`src/rtl/cpu_clk_if.sv`:
```
// rtl/cpu_clk_if.sv - front-panel switch, halt and CPU clock signals of cpu_clk_ctrl
// CYCLE_CNT is present only when CYCLE_CNT_EN is defined.
interface cpu_clk_if;
   logic        nSTEP_SW;
   logic        nMODE_SW;
   logic        nHALT;
   logic        CPU_CLK;
   logic        CLK_EN;
   logic        RUN;
   logic        BUSY;
`ifdef CYCLE_CNT_EN
   logic [15:0] CYCLE_CNT;

   modport master (output nSTEP_SW, nMODE_SW, nHALT,
                   input  CPU_CLK, CLK_EN, RUN, BUSY, CYCLE_CNT);
   modport slave  (input  nSTEP_SW, nMODE_SW, nHALT,
                   output CPU_CLK, CLK_EN, RUN, BUSY, CYCLE_CNT);
`else
   modport master (output nSTEP_SW, nMODE_SW, nHALT,
                   input  CPU_CLK, CLK_EN, RUN, BUSY);
   modport slave  (input  nSTEP_SW, nMODE_SW, nHALT,
                   output CPU_CLK, CLK_EN, RUN, BUSY);
`endif
endinterface

```
`src/rtl/cpu_clk_ctrl.sv`:
```
// rtl/cpu_clk_ctrl.sv - step/run CPU clock generator driven by the debounced front-panel switches
// Optional CPU clock cycle counter enabled by macro CYCLE_CNT_EN.
module cpu_clk_ctrl #(
   parameter int PULSE_LEN    = 4,
   parameter int RUN_DIV_BITS = 5
) (
   input  logic      CLK_33,
   input  logic      nRST,
   cpu_clk_if.slave  bus
);
   typedef enum logic [1:0] {IDLE, HIGH, LOW} state_t;

   localparam logic [7:0] PHASE_LOAD = 8'(PULSE_LEN - 1);

   state_t                  state, state_nxt;
   logic [7:0]              phase, phase_nxt;
   logic [RUN_DIV_BITS-1:0] presc;
   logic [2:0]              step_sync, mode_sync, halt_sync;
   logic                    run_q, cpu_clk_q, clk_en_q;
   logic                    cpu_clk_nxt, clk_en_nxt;
   logic                    step_press, mode_press, tick, trigger;

   // bit 0 is the first flop; a press is the 1->0 transition between the last two
   assign step_press = step_sync[2] & ~step_sync[1];
   assign mode_press = mode_sync[2] & ~mode_sync[1];
   assign tick       = &presc;
   assign trigger    = run_q ? (tick & halt_sync[2]) : step_press;

   always_ff @(posedge CLK_33) begin
      if (!nRST) begin
         step_sync <= 3'b111;
         mode_sync <= 3'b111;
         halt_sync <= 3'b111;
         presc     <= '0;
         run_q     <= 1'b0;
      end else begin
         step_sync <= {step_sync[1:0], bus.nSTEP_SW};
         mode_sync <= {mode_sync[1:0], bus.nMODE_SW};
         halt_sync <= {halt_sync[1:0], bus.nHALT};
         presc     <= presc + 1'b1;
         if (mode_press)
            run_q <= ~run_q;
      end
   end

   always_ff @(posedge CLK_33) begin
      if (!nRST) begin
         state     <= IDLE;
         phase     <= '0;
         cpu_clk_q <= 1'b0;
         clk_en_q  <= 1'b0;
      end else begin
         state     <= state_nxt;
         phase     <= phase_nxt;
         cpu_clk_q <= cpu_clk_nxt;
         clk_en_q  <= clk_en_nxt;
      end
   end

   always_comb begin
      state_nxt  = state;
      phase_nxt  = phase;
      clk_en_nxt = 1'b0;
      case (state)
         IDLE: begin
            if (trigger) begin
               state_nxt  = HIGH;
               phase_nxt  = PHASE_LOAD;
               clk_en_nxt = 1'b1;
            end
         end
         HIGH: begin
            if (phase == 8'd0) begin
               state_nxt = LOW;
               phase_nxt = PHASE_LOAD;
            end else begin
               phase_nxt = phase - 8'd1;
            end
         end
         LOW: begin
            if (phase == 8'd0)
               state_nxt = IDLE;
            else
               phase_nxt = phase - 8'd1;
         end
         default: state_nxt = IDLE;
      endcase
      // CPU_CLK is a flop copy of the next state so it never glitches
      cpu_clk_nxt = (state_nxt == HIGH);
   end

   assign bus.CPU_CLK = cpu_clk_q;
   assign bus.CLK_EN  = clk_en_q;
   assign bus.RUN     = run_q;
   assign bus.BUSY    = (state != IDLE);

`ifdef CYCLE_CNT_EN
   logic [15:0] cycle_cnt;

   always_ff @(posedge CLK_33) begin
      if (!nRST)
         cycle_cnt <= '0;
      else if (clk_en_nxt)
         cycle_cnt <= cycle_cnt + 16'd1;
   end

   assign bus.CYCLE_CNT = cycle_cnt;
`endif
endmodule

```
`src/flat_wrapper.sv`:
```
// flat-port wrapper written by rule: the top's interface ports become plain ports
module cpu_clk_ctrl_flat 
#(
   parameter int PULSE_LEN    = 4,
   parameter int RUN_DIV_BITS = 5
)
  (CLK_33, nRST, bus_nSTEP_SW, bus_nMODE_SW, bus_nHALT, bus_CPU_CLK, bus_CLK_EN, bus_RUN, bus_BUSY);
  cpu_clk_if bus_i ();
  input  logic CLK_33;
  input  logic nRST;
  input wire logic [$bits(bus_i.nSTEP_SW)-1:0] bus_nSTEP_SW;
  input wire logic [$bits(bus_i.nMODE_SW)-1:0] bus_nMODE_SW;
  input wire logic [$bits(bus_i.nHALT)-1:0] bus_nHALT;
  output wire logic [$bits(bus_i.CPU_CLK)-1:0] bus_CPU_CLK;
  output wire logic [$bits(bus_i.CLK_EN)-1:0] bus_CLK_EN;
  output wire logic [$bits(bus_i.RUN)-1:0] bus_RUN;
  output wire logic [$bits(bus_i.BUSY)-1:0] bus_BUSY;
  assign bus_i.nSTEP_SW = bus_nSTEP_SW;
  assign bus_i.nMODE_SW = bus_nMODE_SW;
  assign bus_i.nHALT = bus_nHALT;
  assign bus_CPU_CLK = bus_i.CPU_CLK;
  assign bus_CLK_EN = bus_i.CLK_EN;
  assign bus_RUN = bus_i.RUN;
  assign bus_BUSY = bus_i.BUSY;
  cpu_clk_ctrl #(.PULSE_LEN(PULSE_LEN), .RUN_DIV_BITS(RUN_DIV_BITS)) u_core (.CLK_33(CLK_33), .nRST(nRST), .bus(bus_i));
endmodule
```
`config.mk`:
```
export PLATFORM = asap7
export DESIGN_NAME = cpu_clk_ctrl_flat
export DESIGN_NICKNAME = d
export VERILOG_FILES = /design/src/rtl/cpu_clk_if.sv /design/src/rtl/cpu_clk_ctrl.sv /design/src/flat_wrapper.sv
export SDC_FILE = /design/constraint.sdc
export NUM_CORES = 1
export LEC_CHECK = 0
export BUFFER_PORTS_ARGS = -buffer_cell BUFx4_ASAP7_75t_R
export CORE_MARGIN = 2
export CORE_UTILIZATION = 40
export CORNER = BC
export DETAILED_ROUTE_END_ITERATION = 8
export PLACE_DENSITY = 0.62
export SYNTH_ARGS = -nofsm -noshare
export SYNTH_HDL_FRONTEND = slang
export SYNTH_SLANG_ARGS = --single-unit
export TNS_END_PERCENT = 5
```
`constraint.sdc`:
```
# times in ps, capacitances in fF
create_clock -name CLK_33 -period 170 [get_ports CLK_33]
set_input_delay 17 -clock CLK_33 [delete_from_list [all_inputs] [get_ports CLK_33]]
set_output_delay 17 -clock CLK_33 [all_outputs]
set_load 5 [all_outputs]
```
==> flow_summary.toml, run 1 <==
[outcome]
status = "finished clean"

[timing]
fin_crit_ps = 166.8
post-route-period-util_pct = 98.10
hold_viol_final = 0
whs_ps = 6.758
max_slew_margin_pct = 84.91
worstMarginPinSlew_ps = 48.29
setup_slack_ps = 3.222
tns_ps = 0
finalMaxSlewViolations = 0
skew_ps = 3.339
setup_viol = 0
fmax_mhz = 5996
rsz0062_at_grt = "true"

[synth]
syn_avg_cell_area_um2 = 0.1386
synth_nets = 124
synth_area_leader_cell = "DFFHQNx1"
synth_top_area_share_pct = 45.98
yosysSeqAreaShare_pct = 45.98
netlist_area_um2 = 16.49
synth_area_leaders = "DFFHQNx1 (46%), NAND2x1 (9.5%), OA211x2 (6.4%), OAI21x1 (6.4%), XOR2x2 (3.9%)"
synth_warnings = 1
synth.distinct_cells = 25
synthCells = 119
ys_ff_latch = 26

[global_routing]
grt-ovfl-total = 0
grt.total_usage_pct = 2.902
grt_max_degree = 25
grt_pass1_wl_um = 425
grt_pass1_vias = 1020

[power_and_ir_drop]
p_per_area_nw_per_um2 = 27620
power_switching_mw = 0.1847
seq_power_share_pct = 46.2
pwr-share-clk_pct = 17.6
switching_share_pct = 32.14
power.internal_mw = 0.3899
finalPower_mw = 0.5747
p_leak_nw = 13.99
p_comb_share_pct = 36.1
ir_drop_v = 0.007510

[die]
die_w_um = 10.42
core_um2 = 39.23
floorplan.rows = 23
start_util_pct = 42.03
io_pins = 9
dieArea_um2 = 108.6
die_h_um = 10.42

[setup_path]
critPathLaunchType = "flip-flop"
reg2reg_slack_ps = 3
critPathArrivalTime_ps = 150
endpoint_kind = "primary output"
reg2reg_depth = 6
reg2reg_from = "u_core.presc[3]$_SDFF_PN0_"
crit_path_max_fanout = 5
cp-endpoint = "bus_BUSY"
critPathRequiredTime_ps = 153
crit_path_start = "u_core.bus.CPU_CLK$_SDFF_PN0_"
r2r-end = "u_core.phase[7]$_SDFFE_PN0P_"
criticalPathCategory = "reg -> out"

[place]
portBuffers = 8
hpwl_um = 190.7
place.gp.congestion = 0.4834
dp_slack_ps = -9.488

[cts]
insertion_delay_ps = 38
cts.root.buffer_cell = "BUFx2"
cts_buffer_depth = 2
clock_sinks = 26
clkTransAtPathRegs_ps = 34
cts_buffers = 3
cts_tree = "done"
h-tree-depth = 1

[layout]
drive_above_1_share_pct = 44.74
nNetsFinal = 158
area_delta_synth_final_pct = 26.17
diodes = 0

[detailed_routing]
drtIter0Drc = 33
post-route-drc-count = 0
drt-total-wl_um = 255
via_per_inst = 5.763
avgRoutedWirePerCell_um = 1.288
drt-pass1-iter-count = 2
m4_length_um = 14
drtAntennaViolNets = 0
via_count = 1141
wl_m3_um = 133
drt-m2-wl_um = 102

[job]
cap_violations = 0

[worst_hold_path]
min-delay-path-class = "in -> reg"
==> state kept, by name (all words and copies together) (netlist names) <==
signal and count:
u_core.phase 8, u_core.presc 5, u_core.halt_sync 3, u_core.mode_sync 3, u_core.step_sync 3, u_core.bus.CLK_EN 1, u_core.bus.CPU_CLK 1, u_core.bus.RUN 1
u_core.state 1
==> metrics by stage <==
stage / instance area, µm² / util [%] / cells
floorplan: 16.49 / - / 119
global placement: 19.77 / 50.39 / 186
detailed placement: 19.77 / 50.39 / 186
CTS: 20.66 / 52.66 / 197
global route: 20.81 / 53.03 / 198
finish: 20.81 / 53.03 / 198
==> per-layer routing <==
layer / GRT usage, % / vias to the layer above / share of wire [%]
M7: 0 / - / 0
M4: 1.101 / 9 / 5.5
M1: - / 471 / -
M3: 6.082 / 41 / 52
M2: 5.950 / 620 / 40
M6: 0 / 0 / 0
M5: 0.8679 / 0 / 1.6
==> area by class of cell <==
type,count,area (µm²)
tap,46,1.341
timing repair buffer,34,3.091
clock buffer,3,0.2187
fill,206,18.43
sequential,26,7.582
multi-input combinational,77,8.004
inverter,11,0.4957
clock inverter,1,0.07290
==> power groups by stage <==
stage	logic [mW]	registers, mW	clock network (mW)
global placement	0.194	0.275	0
finish	0.208	0.266	0.101
detailed placement	0.197	0.276	0
global route	0.215	0.267	0.109
floorplan	0.148	0.280	0
CTS	0.206	0.266	0.103
==> cell usage in the layout, fill, tap and decap left out, types with 2 or more instances in the layout <==
cell type,Yosys,final
AND4x1,2,2
BUFx3,2,21
AND2x2,5,5
NAND2x1,18,18
BUFx4,0,8
OR2x2,4,4
AND3x1,7,7
BUFx2,3,7
AO21x1,2,2
OA21x2,3,3
XOR2x2,4,4
OR3x1,5,5
DFFHQNx1,26,26
OA211x2,9,9
INVx1,10,10
OAI21x1,9,9
==> worst min path at each step <==
stage	startpoint	slack (ps)	to	cells after the start
2_1_floorplan	bus_nHALT	22	u_core.halt_sync[0]$_SDFF_PN1_	1
3_3_place_gp	u_core.halt_sync[1]$_SDFF_PN1_	29	u_core.halt_sync[2]$_SDFF_PN1_	1
3_5_place_dp	u_core.halt_sync[1]$_SDFF_PN1_	30	u_core.halt_sync[2]$_SDFF_PN1_	1
4_1_cts	bus_nMODE_SW	7	u_core.mode_sync[0]$_SDFF_PN1_	3
5_1_grt	bus_nSTEP_SW	5	u_core.step_sync[0]$_SDFF_PN1_	3
6_report	bus_nMODE_SW	7	u_core.mode_sync[0]$_SDFF_PN1_	3
==> synth_stat cells <==
master / count
OR2x2: 4
AND3x1: 7
BUFx6f: 1
NAND2x1: 18
DFFHQNx1: 26
XOR2x2: 4
BUFx2: 3
AO21x1: 2
NOR2x1: 1
OA22x2: 1
AND2x2: 5
AND4x1: 2
BUFx3: 2
OA211x2: 9
INVx2: 1
OA21x2: 3
OR3x1: 5
AO22x2: 1
NAND3x1: 1
OR4x1: 1
AO221x2: 1
AO32x1: 1
INVx1: 10
AND4x2: 1
OAI21x1: 9
==> what timing repair did <==
item / CTS / global route
endpoints found under the hold margin: 7 / 0
endpoints found under the setup margin: 7 / 3
hold buffers: 4 / 0
cloned: 1 / 0
setup buffers: 2 / 1
gates resized for setup: 0 / 1
pin swaps: 1 / 3
==> critical path, stage by stage (launching register included) <==
cell and delay (ps):
DFFHQNx1 56, NAND2x1 19, BUFx3 16, BUFx4 20
==> logic make-up (layout without fill, tap and decap cells) <==
family | Yosys count | count (layout) | share of synthesized area (%)
XOR/XNOR | 4 | 4 | 3.890
flip-flops | 26 | 26 | 45.98
buffers and inverters | 17 | 49 | 6.278
AO/OA/AOI/OAI | 27 | 28 | 19.10
AND/OR/NAND/NOR | 45 | 45 | 24.76
Power figures use the tool's default switching activity.
==> run 2, diff against run 1 <==
--- a/config.mk
+++ b/config.mk
@@ -10,7 +10,10 @@
 export CORE_UTILIZATION = 40
 export CORNER = BC
 export DETAILED_ROUTE_END_ITERATION = 8
+export GPL_TIMING_DRIVEN = 0
 export PLACE_DENSITY = 0.62
+export RECOVER_POWER = 50
+export SKIP_CTS_REPAIR_TIMING = 1
 export SYNTH_ARGS = -nofsm -noshare
 export SYNTH_HDL_FRONTEND = slang
 export SYNTH_SLANG_ARGS = --single-unit
==> flow_summary.toml, run 2 (same netlist as run 1, synthesis figures left out) <==
[die]
floorplan.rows = 23
start_util_pct = 42.03
core_um2 = 39.23
die_h_um = 10.42
die_w_um = 10.42
io_pins = 9
dieArea_um2 = 108.6

[layout]
final_common_cell = "DFFHQNx1"
final_cell_mix = "DFFHQNx1 (24), NAND2x1 (18), BUFx3 (15), INVx1 (10), BUFx2 (10)"
reg_top3 = "u_core.phase: 8 flops, u_core.presc: 5 flops"
nNetsFinal = 154
largest_reg_flops = 8
drive_above_1_share_pct = 45.27
area_delta_synth_final_pct = 23.70
top_register = "u_core.phase"
diodes = 0

[place]
portBuffers = 8
place.gp.congestion = 0.4793
hpwl_um = 181.6
dp_slack_ps = -26.69

[setup_path]
cp-endpoint = "u_core.phase[2]$_SDFFE_PN0P_"
reg2reg_slack_ps = -12
critPathRequiredTime_ps = 203
crit_path_max_fanout = 5
crit_slowest_cell = "DFFHQNx2"
crit_family = "compound AO/OA/AOI/OAI gates"
path_depth = 6
criticalPathCategory = "reg -> reg"
critPathArrivalTime_ps = 214
path_cells = "OR4x1 -> OA22x2 -> AO22x2 -> BUFx6f -> OAI21x1 -> OA211x2"
reg2reg_from = "u_core.presc[0]$_SDFF_PN0_"
reg2reg_depth = 6
slowest_delay_ps = 51
r2r-end = "u_core.phase[2]$_SDFFE_PN0P_"
crit_path_start = "u_core.presc[0]$_SDFF_PN0_"
path_buf_inv = 1
critPathLaunchType = "flip-flop"
endpoint_kind = "flip-flop"

[cts]
clock_sinks = 26
clkTransAtPathRegs_ps = 34
cts_tree = "done"
h-tree-depth = 1
cts.root.buffer_cell = "BUFx2"
cts_buffers = 3
cts_buffer_depth = 2
insertion_delay_ps = 38

[detailed_routing]
avgRoutedWirePerCell_um = 1.325
drt-pass1-iter-count = 2
post-route-drc-count = 0
drtAntennaViolNets = 0
via_count = 1082
drt-total-wl_um = 257
via_per_inst = 5.577
drtIter0Drc = 52

[timing]
fmax_mhz = 5504
setup_viol = 7
rsz0062_at_grt = "true"
max_slew_margin_pct = 87.84
post-route-period-util_pct = 106.9
setup_slack_ps = -11.68
skew_ps = 3.750
finalMaxSlewViolations = 0
fin_crit_ps = 181.7
worstMarginPinSlew_ps = 38.92
hold_viol_final = 0

[power_and_ir_drop]
switching_share_pct = 32.32
finalPower_mw = 0.5637
pwr-share-clk_pct = 18.2
seq_power_share_pct = 48.0
ir_drop_v = 0.006975
p_per_area_nw_per_um2 = 27640
p_comb_share_pct = 33.8
power_switching_mw = 0.1822
p_leak_nw = 13.44
power.internal_mw = 0.3815

[worst_hold_path]
min-delay-path-class = "in -> reg"

[outcome]
status = "finished, violations left"
violations = "setup timing"

[job]
cap_violations = 0

[global_routing]
grt_pass1_vias = 969
grt-ovfl-total = 0
grt_max_degree = 16
grt.total_usage_pct = 2.941
grt_pass1_wl_um = 420
run 2: worst min-delay path by stage:
stage                                     end  slack, ps  cells past startpoint                           start
6_report       u_core.halt_sync[0]$_SDFF_PN1_          6                      3                       bus_nHALT
5_1_grt        u_core.halt_sync[0]$_SDFF_PN1_          4                      3                       bus_nHALT
4_1_cts        u_core.mode_sync[0]$_SDFF_PN1_         -6                      2                    bus_nMODE_SW
3_5_place_dp   u_core.halt_sync[2]$_SDFF_PN1_         29                      1  u_core.halt_sync[1]$_SDFF_PN1_
3_3_place_gp   u_core.halt_sync[2]$_SDFF_PN1_         29                      1  u_core.halt_sync[1]$_SDFF_PN1_
2_1_floorplan  u_core.halt_sync[0]$_SDFF_PN1_         22                      1                       bus_nHALT
run 2: metrics by stage:
stage | cells | hold WS (ps) | setup TNS, ps | util, % | instance area, µm²
floorplan | 119 | 21.55 | -64.26 | - | 16.49
global placement | 173 | 29.15 | -135.8 | 47.53 | 18.65
detailed placement | 173 | 29.22 | -147.5 | 47.53 | 18.65
CTS | 177 | -5.620 | -139.3 | 48.27 | 18.94
global route | 194 | 4.193 | -96.23 | 51.99 | 20.40
finish | 194 | 6.374 | -61.82 | 51.99 | 20.40
run 2: area by class of cell:
class / count / area (µm²)
well taps: 46 / 1.341
inverters: 11 / 0.4957
repair buffers: 25 / 2.245
fillers: 212 / 18.84
plain buffers: 6 / 0.5395
clock buffers: 3 / 0.2187
clock inverters: 1 / 0.07290
multi-input cells: 76 / 7.873
flip-flops and latches: 26 / 7.611
run 2: metal layers:
| layer | share of wire (%) | GRT usage [%] | wire length, µm | up-vias |
|---|---|---|---|---|
| M1 | - | - | - | 460 |
| M2 | 40 | 6.402 | 103 | 565 |
| M3 | 49 | 5.465 | 127 | 49 |
| M4 | 7.4 | 1.431 | 19 | 8 |
| M5 | 2.3 | 1.057 | 6 | 0 |
| M6 | 0 | 0 | 0 | 0 |
| M7 | 0 | 0 | 0 | - |
run 2: worst reg2reg max path: cells and delay by family (launching register included):
| family | cells | stage delay (ps) |
|---|---|---|
| flops | 1 | 51 |
| compound gates | 4 | 77 |
| buf+inv | 1 | 17 |
| simple gates | 1 | 31 |
run 2: power groups by stage:
stage	clock network [mW]	registers (mW)	logic, mW
floorplan	0	0.280	0.148
global placement	0	0.281	0.165
detailed placement	0	0.281	0.167
CTS	0.104	0.273	0.168
global route	0.111	0.272	0.200
finish	0.103	0.271	0.190
==> run 3, diff against run 2 <==
--- a/config.mk
+++ b/config.mk
@@ -5,10 +5,12 @@
 export SDC_FILE = /design/constraint.sdc
 export NUM_CORES = 1
 export LEC_CHECK = 0
+export ABC_AREA = 1
 export BUFFER_PORTS_ARGS = -buffer_cell BUFx4_ASAP7_75t_R
 export CORE_MARGIN = 2
 export CORE_UTILIZATION = 40
 export CORNER = BC
+export CTS_CLUSTER_SIZE = 20
 export DETAILED_ROUTE_END_ITERATION = 8
 export GPL_TIMING_DRIVEN = 0
 export PLACE_DENSITY = 0.62
==> flow_summary.toml, run 3 <==
[layout]
drive_above_1_share_pct = 41.76
fin_util_pct = 54.53
diodes = 0
reg_top3 = "u_core.phase: 8 flops, u_core.presc: 5 flops"
nFillCells = 240
largest_reg_flops = 8
top_register = "u_core.phase"
final_cell_mix = "BUFx3 (24), DFFHQNx1 (24), NAND2x1 (20), INVx1 (19), NOR2x1 (14)"
nNetsFinal = 188
area_delta_synth_final_pct = 27.22

[timing]
hold_viol_final = 0
fin_crit_ps = 182.7
max_slew_margin_pct = 79.83
worstMarginPinSlew_ps = 64.55
post-route-period-util_pct = 107.5
fmax_mhz = 5474
setup_viol = 6
finalMaxSlewViolations = 0
rsz0062_at_grt = "true"
skew_ps = 4.144
setup_slack_ps = -12.67
whs_ps = 6.114

[setup_path]
reg2reg_slack_ps = -13
reg2reg_from = "u_core.phase[0]$_SDFFE_PN0P_"
criticalPathCategory = "reg -> reg"
critPathLaunchType = "flip-flop"
critPathArrivalTime_ps = 211
critPathRequiredTime_ps = 198
crit_path_start = "u_core.phase[0]$_SDFFE_PN0P_"
endpoint_kind = "flip-flop"
crit_path_max_fanout = 8

[cts]
cts_buffer_depth = 2
h-tree-depth = 1
clkTransAtPathRegs_ps = 36
cts.root.buffer_cell = "BUFx2"
cts_tree = "done"
cts_buffers = 3
insertion_delay_ps = 39
clock_sinks = 26

[detailed_routing]
post-route-drc-count = 0
avgRoutedWirePerCell_um = 1.222
drt-total-wl_um = 281
via_per_inst = 5.104
drt-pass1-iter-count = 4
via_count = 1174
drtIter0Drc = 26
drtAntennaViolNets = 0

[synth]
netlist_area_um2 = 18.75
synth_warnings = 1
synth_area_leaders = "DFFHQNx1 (40%), NAND2x1 (9.3%), NOR2x1 (7.0%), AOI21x1 (5.6%), OAI21x1 (5.0%)"
synth.distinct_cells = 24
async_reset_ff_share_pct = 0
synth_ff_type = "DFFHQNx1"
ys_ff_latch = 26
syn_avg_cell_area_um2 = 0.1330
synth.most_common_cell = "DFFHQNx1"
yosysSeqAreaShare_pct = 40.44
synth_nets = 146
synth_top_area_share_pct = 40.44
synth_common_cells = "DFFHQNx1 (26), NAND2x1 (20), INVx1 (19), NOR2x1 (15), AOI21x1 (9)"
synth_area_leader_cell = "DFFHQNx1"
synthCells = 141

[worst_hold_path]
hold_start = "bus_nMODE_SW"
min-delay-path-class = "in -> reg"

[outcome]
status = "finished, violations left"
violations = "setup timing"

[die]
core_um2 = 43.74
dieArea_um2 = 117.6
floorplan.rows = 24
start_util_pct = 42.87
io_pins = 9
die_w_um = 10.85
die_h_um = 10.85

[power_and_ir_drop]
p_per_area_nw_per_um2 = 45640
switching_share_pct = 40.75
power_switching_mw = 0.4436
seq_power_share_pct = 28.9
p_leak_nw = 15.92
pwr-share-clk_pct = 9.6
power.internal_mw = 0.6451
p_comb_share_pct = 61.4
ir_drop_v = 0.01033

[global_routing]
grt.total_usage_pct = 3.000
grt_pass1_vias = 1098
grt_max_degree = 16
grt-ovfl-total = 0
grt_pass1_wl_um = 478

[job]
cap_violations = 0

[place]
hpwl_um = 200
portBuffers = 7
place.gp.congestion = 0.5036
==> run 3: path summary, 6_finish.rpt <==
kind	end	cells past startpoint
setup / recovery	u_core.phase[4]$_SDFFE_PN0P_	8
hold / removal	u_core.mode_sync[0]$_SDFF_PN1_	3
setup reg to reg	u_core.phase[4]$_SDFFE_PN0P_	8
hold reg to reg	u_core.halt_sync[2]$_SDFF_PN1_	1
==> run 3: area by class of cell <==
cell class                 count  area [µm²]  share of cell area [%]
buffer                         3      0.2916                   1.222
inverter                      22       1.137                   4.768
timing repair buffer          37       3.324                   13.94
clock inverter                 1     0.07290                  0.3056
tap                           48       1.400                   5.868
clock buffer                   3      0.2187                  0.9169
multi-input combinational     90       9.798                   41.08
sequential                    26       7.611                   31.91
==> run 3: cell families after synthesis <==
kind of cell	after synthesis	synth area share (%)
simple gates	58	31.49
compound gates	26	15.32
flops	26	40.44
buf+inv	25	7.621
xor+xnor	6	5.132
==> run 3: per-layer routing <==
| layer | wire [µm] | vias to the layer above | global-route usage (%) |
|---|---|---|---|
| M7 | 0 | - | 0 |
| M6 | 0 | 0 | 0 |
| M5 | 4 | 0 | 0.9887 |
| M4 | 16 | 4 | 1.262 |
| M3 | 137 | 26 | 5.582 |
| M2 | 123 | 629 | 6.778 |
| M1 | - | 515 | - |
==> run 3: worst max-delay path, stage by stage, from the launching register on <==
cell and delay (ps):
DFFHQNx1 43, BUFx6f 17, NAND2x2 10, NOR2x2 14, NAND3x2 15, AOI21x1 27
NOR2x2 23, NAND2x1 11, AOI21x1 8
==> run 3: per-stage QoR <==
| step | instance area [µm²] | TNS, ps | power [mW] | std cells | setup WS, ps |
|---|---|---|---|---|---|
| floorplan | 18.84 | -66.19 | 0.7898 | 141 | -11.67 |
| global placement | 20.95 | -171.4 | 0.8345 | 196 | -23.77 |
| detailed placement | 20.95 | -176.3 | 0.8410 | 196 | -24.43 |
| CTS | 21.24 | -186.1 | 0.9390 | 200 | -28.43 |
| global route | 23.85 | -133.8 | 1.122 | 230 | -20.60 |
| finish | 23.85 | -67.00 | 1.089 | 230 | -12.67 |
==> run 3: power by group through the flow <==
stage	Sequential (mW)	Clock, mW	Combinational, mW
finish	0.315	0.105	0.669
global route	0.317	0.111	0.694
CTS	0.321	0.105	0.513
detailed placement	0.330	0	0.511
global placement	0.329	0	0.505
floorplan	0.327	0	0.463
